$ cat src/rtl/fsk_rx_controller.sv
// Gates the demodulated line into a 12-bit UART deserializer, arms on a start bit, watchdogs frame strobes and buffers words.
// Word visible on rx_word one cycle after des_status; a full FIFO drops the new word (sticky overflow) unless popped that cycle.
module fsk_rx_controller #(
  parameter int FRAME_W    = 12,
  parameter int FIFO_DEPTH = 4,
  parameter int TIMEOUT    = 256
) (
  input  logic                            clk,
  input  logic                            rst_n,
  input  logic                            enable,
  input  logic                            rx_in,
  output logic                            des_rx,
  input  logic [FRAME_W-1:0]              des_data,
  input  logic                            des_status,
  output logic [FRAME_W-1:0]              rx_word,
  output logic                            rx_valid,
  input  logic                            rx_ready,
  output logic [$clog2(FIFO_DEPTH):0]     fifo_count,
  output logic                            overflow,
  output logic                            timeout_err,
  input  logic                            clear_err,
  output logic [15:0]                     frame_cnt
);

  localparam int AW = (FIFO_DEPTH > 1) ? $clog2(FIFO_DEPTH) : 1;
  localparam int CW = $clog2(FIFO_DEPTH) + 1;
  localparam int WW = (TIMEOUT > 1) ? $clog2(TIMEOUT) : 1;
  localparam logic [CW-1:0] DEPTH_C = CW'(FIFO_DEPTH);
  localparam logic [WW-1:0] WD_LAST = WW'(TIMEOUT - 1);

  typedef enum logic [1:0] {IDLE, ARM, RECV} state_t;

  state_t              state;
  logic [WW-1:0]       watchdog;
  logic [FRAME_W-1:0]  mem [FIFO_DEPTH];
  logic [AW-1:0]       wr_ptr;
  logic [AW-1:0]       rd_ptr;
  logic [CW-1:0]       count;

  logic push;
  logic pop;
  logic full;
  logic accept;
  logic drop;
  logic wd_expire;

  assign push      = des_status && (state == RECV);
  assign full      = (count == DEPTH_C);
  assign pop       = rx_valid && rx_ready;
  // A pop in the same cycle frees the slot the new word lands in.
  assign accept    = push && (!full || pop);
  assign drop      = push && full && !pop;
  assign wd_expire = enable && (state == RECV) && !des_status && (watchdog == WD_LAST);

  assign des_rx     = (state == IDLE) ? 1'b1 : rx_in;
  assign rx_valid   = (count != '0);
  assign rx_word    = mem[rd_ptr];
  assign fifo_count = count;

  always_ff @(posedge clk or negedge rst_n) begin
    if (!rst_n) begin
      state    <= IDLE;
      watchdog <= '0;
    end else if (!enable) begin
      state    <= IDLE;
      watchdog <= '0;
    end else begin
      case (state)
        IDLE: state <= ARM;
        ARM: begin
          if (!rx_in) begin
            state    <= RECV;
            watchdog <= '0;
          end
        end
        RECV: begin
          if (des_status) begin
            watchdog <= '0;
          end else if (wd_expire) begin
            state    <= ARM;
            watchdog <= '0;
          end else begin
            watchdog <= watchdog + WW'(1);
          end
        end
        default: begin
          state    <= IDLE;
          watchdog <= '0;
        end
      endcase
    end
  end

  always_ff @(posedge clk or negedge rst_n) begin
    if (!rst_n) begin
      for (int i = 0; i < FIFO_DEPTH; i++) mem[i] <= '0;
      wr_ptr    <= '0;
      rd_ptr    <= '0;
      count     <= '0;
      frame_cnt <= '0;
    end else begin
      if (accept) begin
        mem[wr_ptr] <= des_data;
        wr_ptr      <= wr_ptr + AW'(1);
        frame_cnt   <= frame_cnt + 16'd1;
      end
      if (pop) rd_ptr <= rd_ptr + AW'(1);
      count <= count + CW'(accept) - CW'(pop);
    end
  end

  // Setting event beats clear_err in the same cycle.
  always_ff @(posedge clk or negedge rst_n) begin
    if (!rst_n) begin
      overflow    <= 1'b0;
      timeout_err <= 1'b0;
    end else begin
      if (clear_err) begin
        overflow    <= 1'b0;
        timeout_err <= 1'b0;
      end
      if (drop)      overflow    <= 1'b1;
      if (wd_expire) timeout_err <= 1'b1;
    end
  end

endmodule

$ cat config.mk
export PLATFORM = asap7
export DESIGN_NAME = fsk_rx_controller
export DESIGN_NICKNAME = d
export VERILOG_FILES = /design/src/rtl/fsk_rx_controller.sv
export SDC_FILE = /design/constraint.sdc
export NUM_CORES = 1
export LEC_CHECK = 0
export BUFFER_PORTS_ARGS = -buffer_cell BUFx2_ASAP7_75t_R
export CAP_MARGIN = 20
export CORE_MARGIN = 1
export CORE_UTILIZATION = 50
export CORNER = TC
export DETAILED_ROUTE_END_ITERATION = 6
export HOLD_SLACK_MARGIN = 15.0
export PLACE_DENSITY = 0.71
export RECOVER_POWER = 100
export SKIP_LAST_GASP = 1
export SLEW_MARGIN = 40
export SYNTH_ARGS = -nofsm -noshare
export SYNTH_HDL_FRONTEND = slang
export SYNTH_SLANG_ARGS = --single-unit
$ cat constraint.sdc
# times in ps, capacitances in fF
create_clock -name clk -period 1030 [get_ports clk]
set_input_delay 51.5 -clock clk [delete_from_list [all_inputs] [get_ports clk]]
set_output_delay 51.5 -clock clk [all_outputs]
set_load 2 [all_outputs]
==> results of run 1 <==
-- power groups by stage --
stage               registers, mW  clock network (mW)  logic (mW)
floorplan                   0.141                   0       0.135
detailed placement          0.147                   0       0.157
CTS                         0.145              0.0563       0.158
finish                      0.144              0.0556       0.158
global placement            0.151                   0       0.146
global route                0.147              0.0594       0.165
-- state kept, by name (all words and copies together), names as in the netlist --
| register | flops |
|---|---|
| fifo_count | 3 |
| frame_cnt | 16 |
| mem | 48 |
| overflow | 1 |
| rd_ptr | 2 |
| state | 2 |
| timeout_err | 1 |
| watchdog | 8 |
| wr_ptr | 2 |
-- how the worst min path moves through the flow --
stage / startpoint / to / slack (ps) / cells past startpoint
after floorplan: rst_n / fifo_count[0]$_DFF_PN0_ / 30 / 0
after global placement: timeout_err$_DFFE_PN0P_ / timeout_err$_DFFE_PN0P_ / 56 / 1
after detailed placement: timeout_err$_DFFE_PN0P_ / timeout_err$_DFFE_PN0P_ / 57 / 1
after CTS: rx_in / state[1]$_DFFE_PN0P_ / 19 / 3
final: rst_n / frame_cnt[3]$_DFFE_PN0P_ / 19 / 2
after global routing: enable / state[0]$_DFFE_PN0P_ / 16 / 3
-- critical path, cell delays in order (launching register included) --
cell         delay (ps)
DFFASRHQNx1          88
AND2x2               40
AOI211x1             15
BUFx2                77
XNOR2x2              47
NOR2x1               15
FAx1                 27
XNOR2x2              42
XNOR2x2              29
-- cell usage in the layout, fill, tap and decap left out, drive strengths merged --
master,Yosys,final
OAI22,1,1
AND3,5,5
OR2,4,4
AO211,1,1
AO32,2,2
XNOR2,21,21
BUF,32,74
NAND2,17,17
AND4,38,38
DFFASRHQN,83,83
INV,81,87
AND5,1,1
OAI21,3,3
NAND3,1,1
AND2,8,8
AOI211,1,1
AO21,66,66
TIEHI,1,83
FA,1,1
OR3,11,11
OA21,15,15
AOI21,2,2
XOR2,1,1
NOR2,20,20
OA211,15,15
OR5,2,2
OR4,24,24
-- stage by stage --
stage                     util [%]  setup WS, ps  hold WS, ps  instances
after CTS                     59.5           634         19.1        669
after detailed placement      58.0           663         57.2        649
after global placement        57.7           643         56.3        646
after floorplan                  -           693         30.3        539
after global routing          59.5           621         16.4        669
final                         59.5           631         18.7        669
-- per-layer routing --
layer / up-vias / global-route usage, % / share of wire, %
M2: 2497 / 20.4 / 39
M6: 0 / 0 / 0
M5: 0 / 3.39 / 3.5
M1: 1695 / - / -
M4: 46 / 2.35 / 10
M3: 284 / 15.9 / 48
M7: - / 0 / 0
-- area by class of cell --
| cell class | instances | area (µm²) |
|---|---|---|
| Clock buffer | 10 | 1.09 |
| Sequential cell | 83 | 31.5 |
| Clock inverter | 6 | 0.481 |
| Timing Repair Buffer | 64 | 4.91 |
| Fill cell | 680 | 50.7 |
| Inverter | 81 | 3.54 |
| Multi-Input combinational cell | 260 | 26.8 |
| Tap cell | 82 | 2.39 |
| Tie cell | 83 | 3.63 |
-- cells by family (layout without fill, tap and decap cells) --
| group | after synthesis | in the layout | synth area share, % |
|---|---|---|---|
| fa+ha+maj | 1 | 1 | 0.318 |
| compound gates | 106 | 106 | 16.3 |
| simple gates | 131 | 131 | 19.6 |
| flops | 83 | 83 | 49.0 |
| buf+inv | 113 | 161 | 9.20 |
| xor+xnor | 22 | 22 | 5.61 |
| other cells | 1 | 83 | 0.0681 |
-- cells in the mapped netlist, drive strengths merged --
cell | count | area (µm²)
AOI21 | 2 | 0.233
OR5 | 2 | 0.233
AND3 | 5 | 0.437
OA211 | 15 | 1.75
OAI22 | 1 | 0.146
AND5 | 1 | 0.117
DFFASRHQN | 83 | 31.5
NAND2 | 17 | 1.49
TIEHI | 1 | 0.0437
AO32 | 2 | 0.233
AO21 | 66 | 5.79
OR4 | 24 | 2.46
OAI21 | 3 | 0.350
XNOR2 | 21 | 3.44
AND4 | 38 | 3.89
BUF | 32 | 2.36
OR3 | 11 | 0.962
INV | 81 | 3.54
XOR2 | 1 | 0.160
OA21 | 15 | 1.53
AND2 | 8 | 0.700
OR2 | 4 | 0.350
NOR2 | 20 | 1.75
AOI211 | 1 | 0.175
FA | 1 | 0.204
NAND3 | 1 | 0.160
AO211 | 1 | 0.233
==> impl_metrics.ini, run 1 <==
[die]
rows = 41
initial_core_util_pct = 51.4
core_area_um2 = 125
die_y_um = 13.3
io_pins = 54
die_area_um2 = 178
fp.dieW_um = 13.3

[timing]
drv_slew = 0
min_period_over_period_pct = 38.7
fin_crit_ps = 399
finalHoldViolations = 0
setup_tns_ps = 0
clock-skew-final_ps = 4.47
setup_viol = 0
fmax_ghz = 2.51
grt_setup_unrepaired = false
slew-limit-headroom_pct = 19.2
tightest_slew_ps = 258

[routing]
num_vias = 4522
antenna_left = 0
post_drt_wl_per_cell_um = 1.79
drtPass1Iterations = 4
m3_length_um = 570
vias_per_cell = 6.76
routed-wl-m4_um = 121
drcViolationCount = 0
routed_wl_mm = 1.20
wl_m2_um = 461
dr.first_iter.drc_count = 92

[final_layout]
final_area_um2 = 74.3
insertedDiodeCount = 0
layout-drive-gt1-share_pct = 24.0
syn_to_final_growth_pct = 15.7
fin_nets = 602

[place]
place_area_um2 = 72.5
dp_hpwl_um = 837
port_buffers = 53
gp_congestion = 0.561

[critical_path]
timing.rr.end = fifo_count[2]$_DFF_PN0_
cp-startpoint = fifo_count[1]$_DFF_PN0_
end_kind = register
cp-start-kind = register
critical_path_class = reg -> reg
r2r_cells = 8
cp_max_fo = 41
rrSetupSlack_ps = 631
cp-endpoint = fifo_count[2]$_DFF_PN0_
crit_arrival_ps = 449
r2r_start = fifo_count[1]$_DFF_PN0_
required_ps = 1080

[power]
vdd_drop_max_mv = 3.69
netSwitchingPower_uw = 142
power_density_nw_per_um2 = 4820
power_uw = 358
p_sw_share_pct = 39.6
intPower_uw = 216
p_leak_nw = 50.2
power_frac_seq_pct = 40.3
power_frac_comb_pct = 44.1
pwr-share-clk_pct = 15.5

[synth]
yosys_warnings = 1
ys_seq_elements = 83
synthesis.area_um2 = 64.2
syn_inst = 457
ys_seq_area_share_pct = 49.0
avgSynthCellArea_um2 = 0.141
synthDistinctLibCells = 32

[outcome]
status = finished clean

[global_route]
grt_pass1_vias = 4131
grt_usage_pct = 8.45
gr-total-overflow = 0
grt_max_degree = 56
grt_first_pass_wirelength_mm = 1.96

[clock_network]
cts_resized = 0
clock_latency_ps = 65
numCtsBuffers = 9
postCtsSetupRepairBufs = 0
clk_pin_slew_ps = 25
cts-root-buf = BUFx4
htree_levels = 3
cts_tree = done
clock_sinks = 83
cts_max_path_buffers = 2
cts_hold_buf = 4

[run]
cap_violations = 0

[worst_hold_path]
hold_class = in -> async
Power figures use the tool's default switching activity.
==> inputs of run 2 (changes only) <==
Clock period 1030 ps to 395 ps, I/O delays scaled along.
==> run 2 against run 1 <==
Combinational power grew to 2.7 times the previous value. Critical path depth is 3 lower. Clock power grew to 2.7 times the previous value. Die area stayed put. Maximum frequency is 16% higher. Design area is 3.7% higher.
==> impl_metrics.ini, run 2 (synthesized netlist as in run 1, its figures left out) <==
[place]
dp_hpwl_um = 808
place_area_um2 = 72.4
gp_congestion = 0.552
dp_slack_ps = 69.0
port_buffers = 53

[global_route]
gr-total-overflow = 0
grt_first_pass_wirelength_mm = 2.10
grt_max_degree = 51
grt_usage_pct = 9.07
grt_pass1_vias = 4363

[routing]
vias_per_cell = 6.64
routed_wl_mm = 1.28
m3_length_um = 648
routed-wl-m4_um = 143
drtPass1Iterations = 4
post_drt_wl_per_cell_um = 1.81
num_vias = 4699
wl_m2_um = 450
drcViolationCount = 0
antenna_left = 0
dr.first_iter.drc_count = 89

[timing]
drv_slew = 0
setup_viol = 0
min_period_over_period_pct = 87.4
fmax_ghz = 2.90
grt_setup_unrepaired = false
tightest_slew_ps = 210
finalHoldViolations = 0
slew-limit-headroom_pct = 34.4
fin_ws_ps = 49.9
setup_tns_ps = 0
fin_crit_ps = 345
clock-skew-final_ps = 4.23

[critical_path]
required_ps = 441
critPathBufInv = 1
cp-start-kind = register
critPathMaxStageDelay_ps = 89
critical_path_class = reg -> reg
cp_max_fo = 20
crit_family = simple AND/OR/NAND/NOR gates
cp-startpoint = state[0]$_DFFE_PN0P_
r2r_start = state[0]$_DFFE_PN0P_
slowest_stage = DFFASRHQNx1
end_kind = register
crit_arrival_ps = 391
path_cells = NAND2x1 -> AO211x2 -> BUFx2 -> OR3x1 -> AO21x1

[die]
initial_core_util_pct = 51.4
fp.dieW_um = 13.3
die_area_um2 = 178
die_y_um = 13.3
io_pins = 54
rows = 41
core_area_um2 = 125

[power]
power_density_nw_per_um2 = 12200
p_sw_share_pct = 38.4
pwr-share-clk_pct = 16.0
p_leak_nw = 52.8
vdd_drop_max_mv = 10.5
power_frac_seq_pct = 38.9
netSwitchingPower_uw = 361
power_frac_comb_pct = 45.0
intPower_uw = 578

[clock_network]
htree_levels = 3
clock_sinks = 83
cts_max_path_buffers = 2
clock_latency_ps = 63
cts_tree = done
cts-root-buf = BUFx4
postCtsSetupRepairBufs = 0
clk_pin_slew_ps = 24
numCtsBuffers = 9

[worst_hold_path]
min-delay-start = des_data[4]
hold_class = in -> reg

[final_layout]
final_common_cell = BUFx2
syn_to_final_growth_pct = 20.0
largest_register_ff_count = 48
insertedDiodeCount = 0
layout_common_cells = 103 x BUFx2, 83 x DFFASRHQNx1, 83 x TIEHIx1
fin_nets = 641
final_area_um2 = 77.0
top_regs = mem x48, frame_cnt x16, watchdog x8
regMostFlops = mem
layout-drive-gt1-share_pct = 28.8

[run]
cap_violations = 0

[outcome]
status = finished clean
[run 2: cell types whose count changed in the layout (fill, tap and decap cells not counted)]
cell	change
BUFx6f	-3
INVx4	-3
INVx3	-2
BUFx3	+2
BUFx10	+1
BUFx2	+44
[run 2: per-layer routing]
| layer | track usage [%] | share of wire (%) |
|---|---|---|
| M7 | 0 | 0 |
| M6 | 0 | 0 |
| M5 | 2.85 | 2.8 |
| M4 | 2.51 | 11 |
| M3 | 18.6 | 51 |
| M2 | 20.7 | 35 |
[run 2: final timing paths]
check	cells past startpoint	slack (ps)	endpoint
setup / recovery	5	50	mem[13]$_DFFE_PN0P_
hold / removal	4	22	mem[4]$_DFFE_PN0P_
setup reg to reg	5	50	mem[13]$_DFFE_PN0P_
hold reg to reg	1	59	mem[14]$_DFFE_PN0P_
max in group asynchronous	5	288	mem[37]$_DFFE_PN0P_
min in group asynchronous	5	45	frame_cnt[1]$_DFFE_PN0P_
[run 2: power groups by stage]
| stage | logic, mW | clock network [mW] | registers [mW] |
|---|---|---|---|
| floorplan | 0.352 | 0 | 0.368 |
| global placement | 0.410 | 0 | 0.371 |
| detailed placement | 0.412 | 0 | 0.372 |
| CTS | 0.422 | 0.152 | 0.365 |
| global route | 0.444 | 0.161 | 0.370 |
| finish | 0.423 | 0.150 | 0.365 |
[run 2: metrics by stage]
stage               hold slack [ps]  utilization, %  std cells  total power [mW]
floorplan                     -1.41               -        539             0.720
global placement               34.5            57.9        649             0.780
detailed placement             34.2            57.9        649             0.784
CTS                            20.0            61.8        708             0.939
global route                   18.6            61.7        708             0.974
finish                         21.9            61.7        708             0.938
[run 2: final cells by class]
class,count,area (µm²)
tap,82,2.39
tie,83,3.63
sequential,83,31.5
timing repair buffer,103,7.57
clock inverter,1,0.0729
multi-input combinational,260,26.8
fill,660,47.9
inverter,81,3.54
clock buffer,15,1.59
[run 2: worst register-to-register path: cells and delay by family (launching register included)]
kind	cells	stage delay, ps
buffers and inverters	1	58
AND/OR/NAND/NOR	2	99
flip-flops	1	89
AO/OA/AOI/OAI	2	83
[run 2: repair_timing]
action,in CTS,in global routing
hold buffers,43,0
hold endpoints to repair,89,0
gates resized for setup,0,0
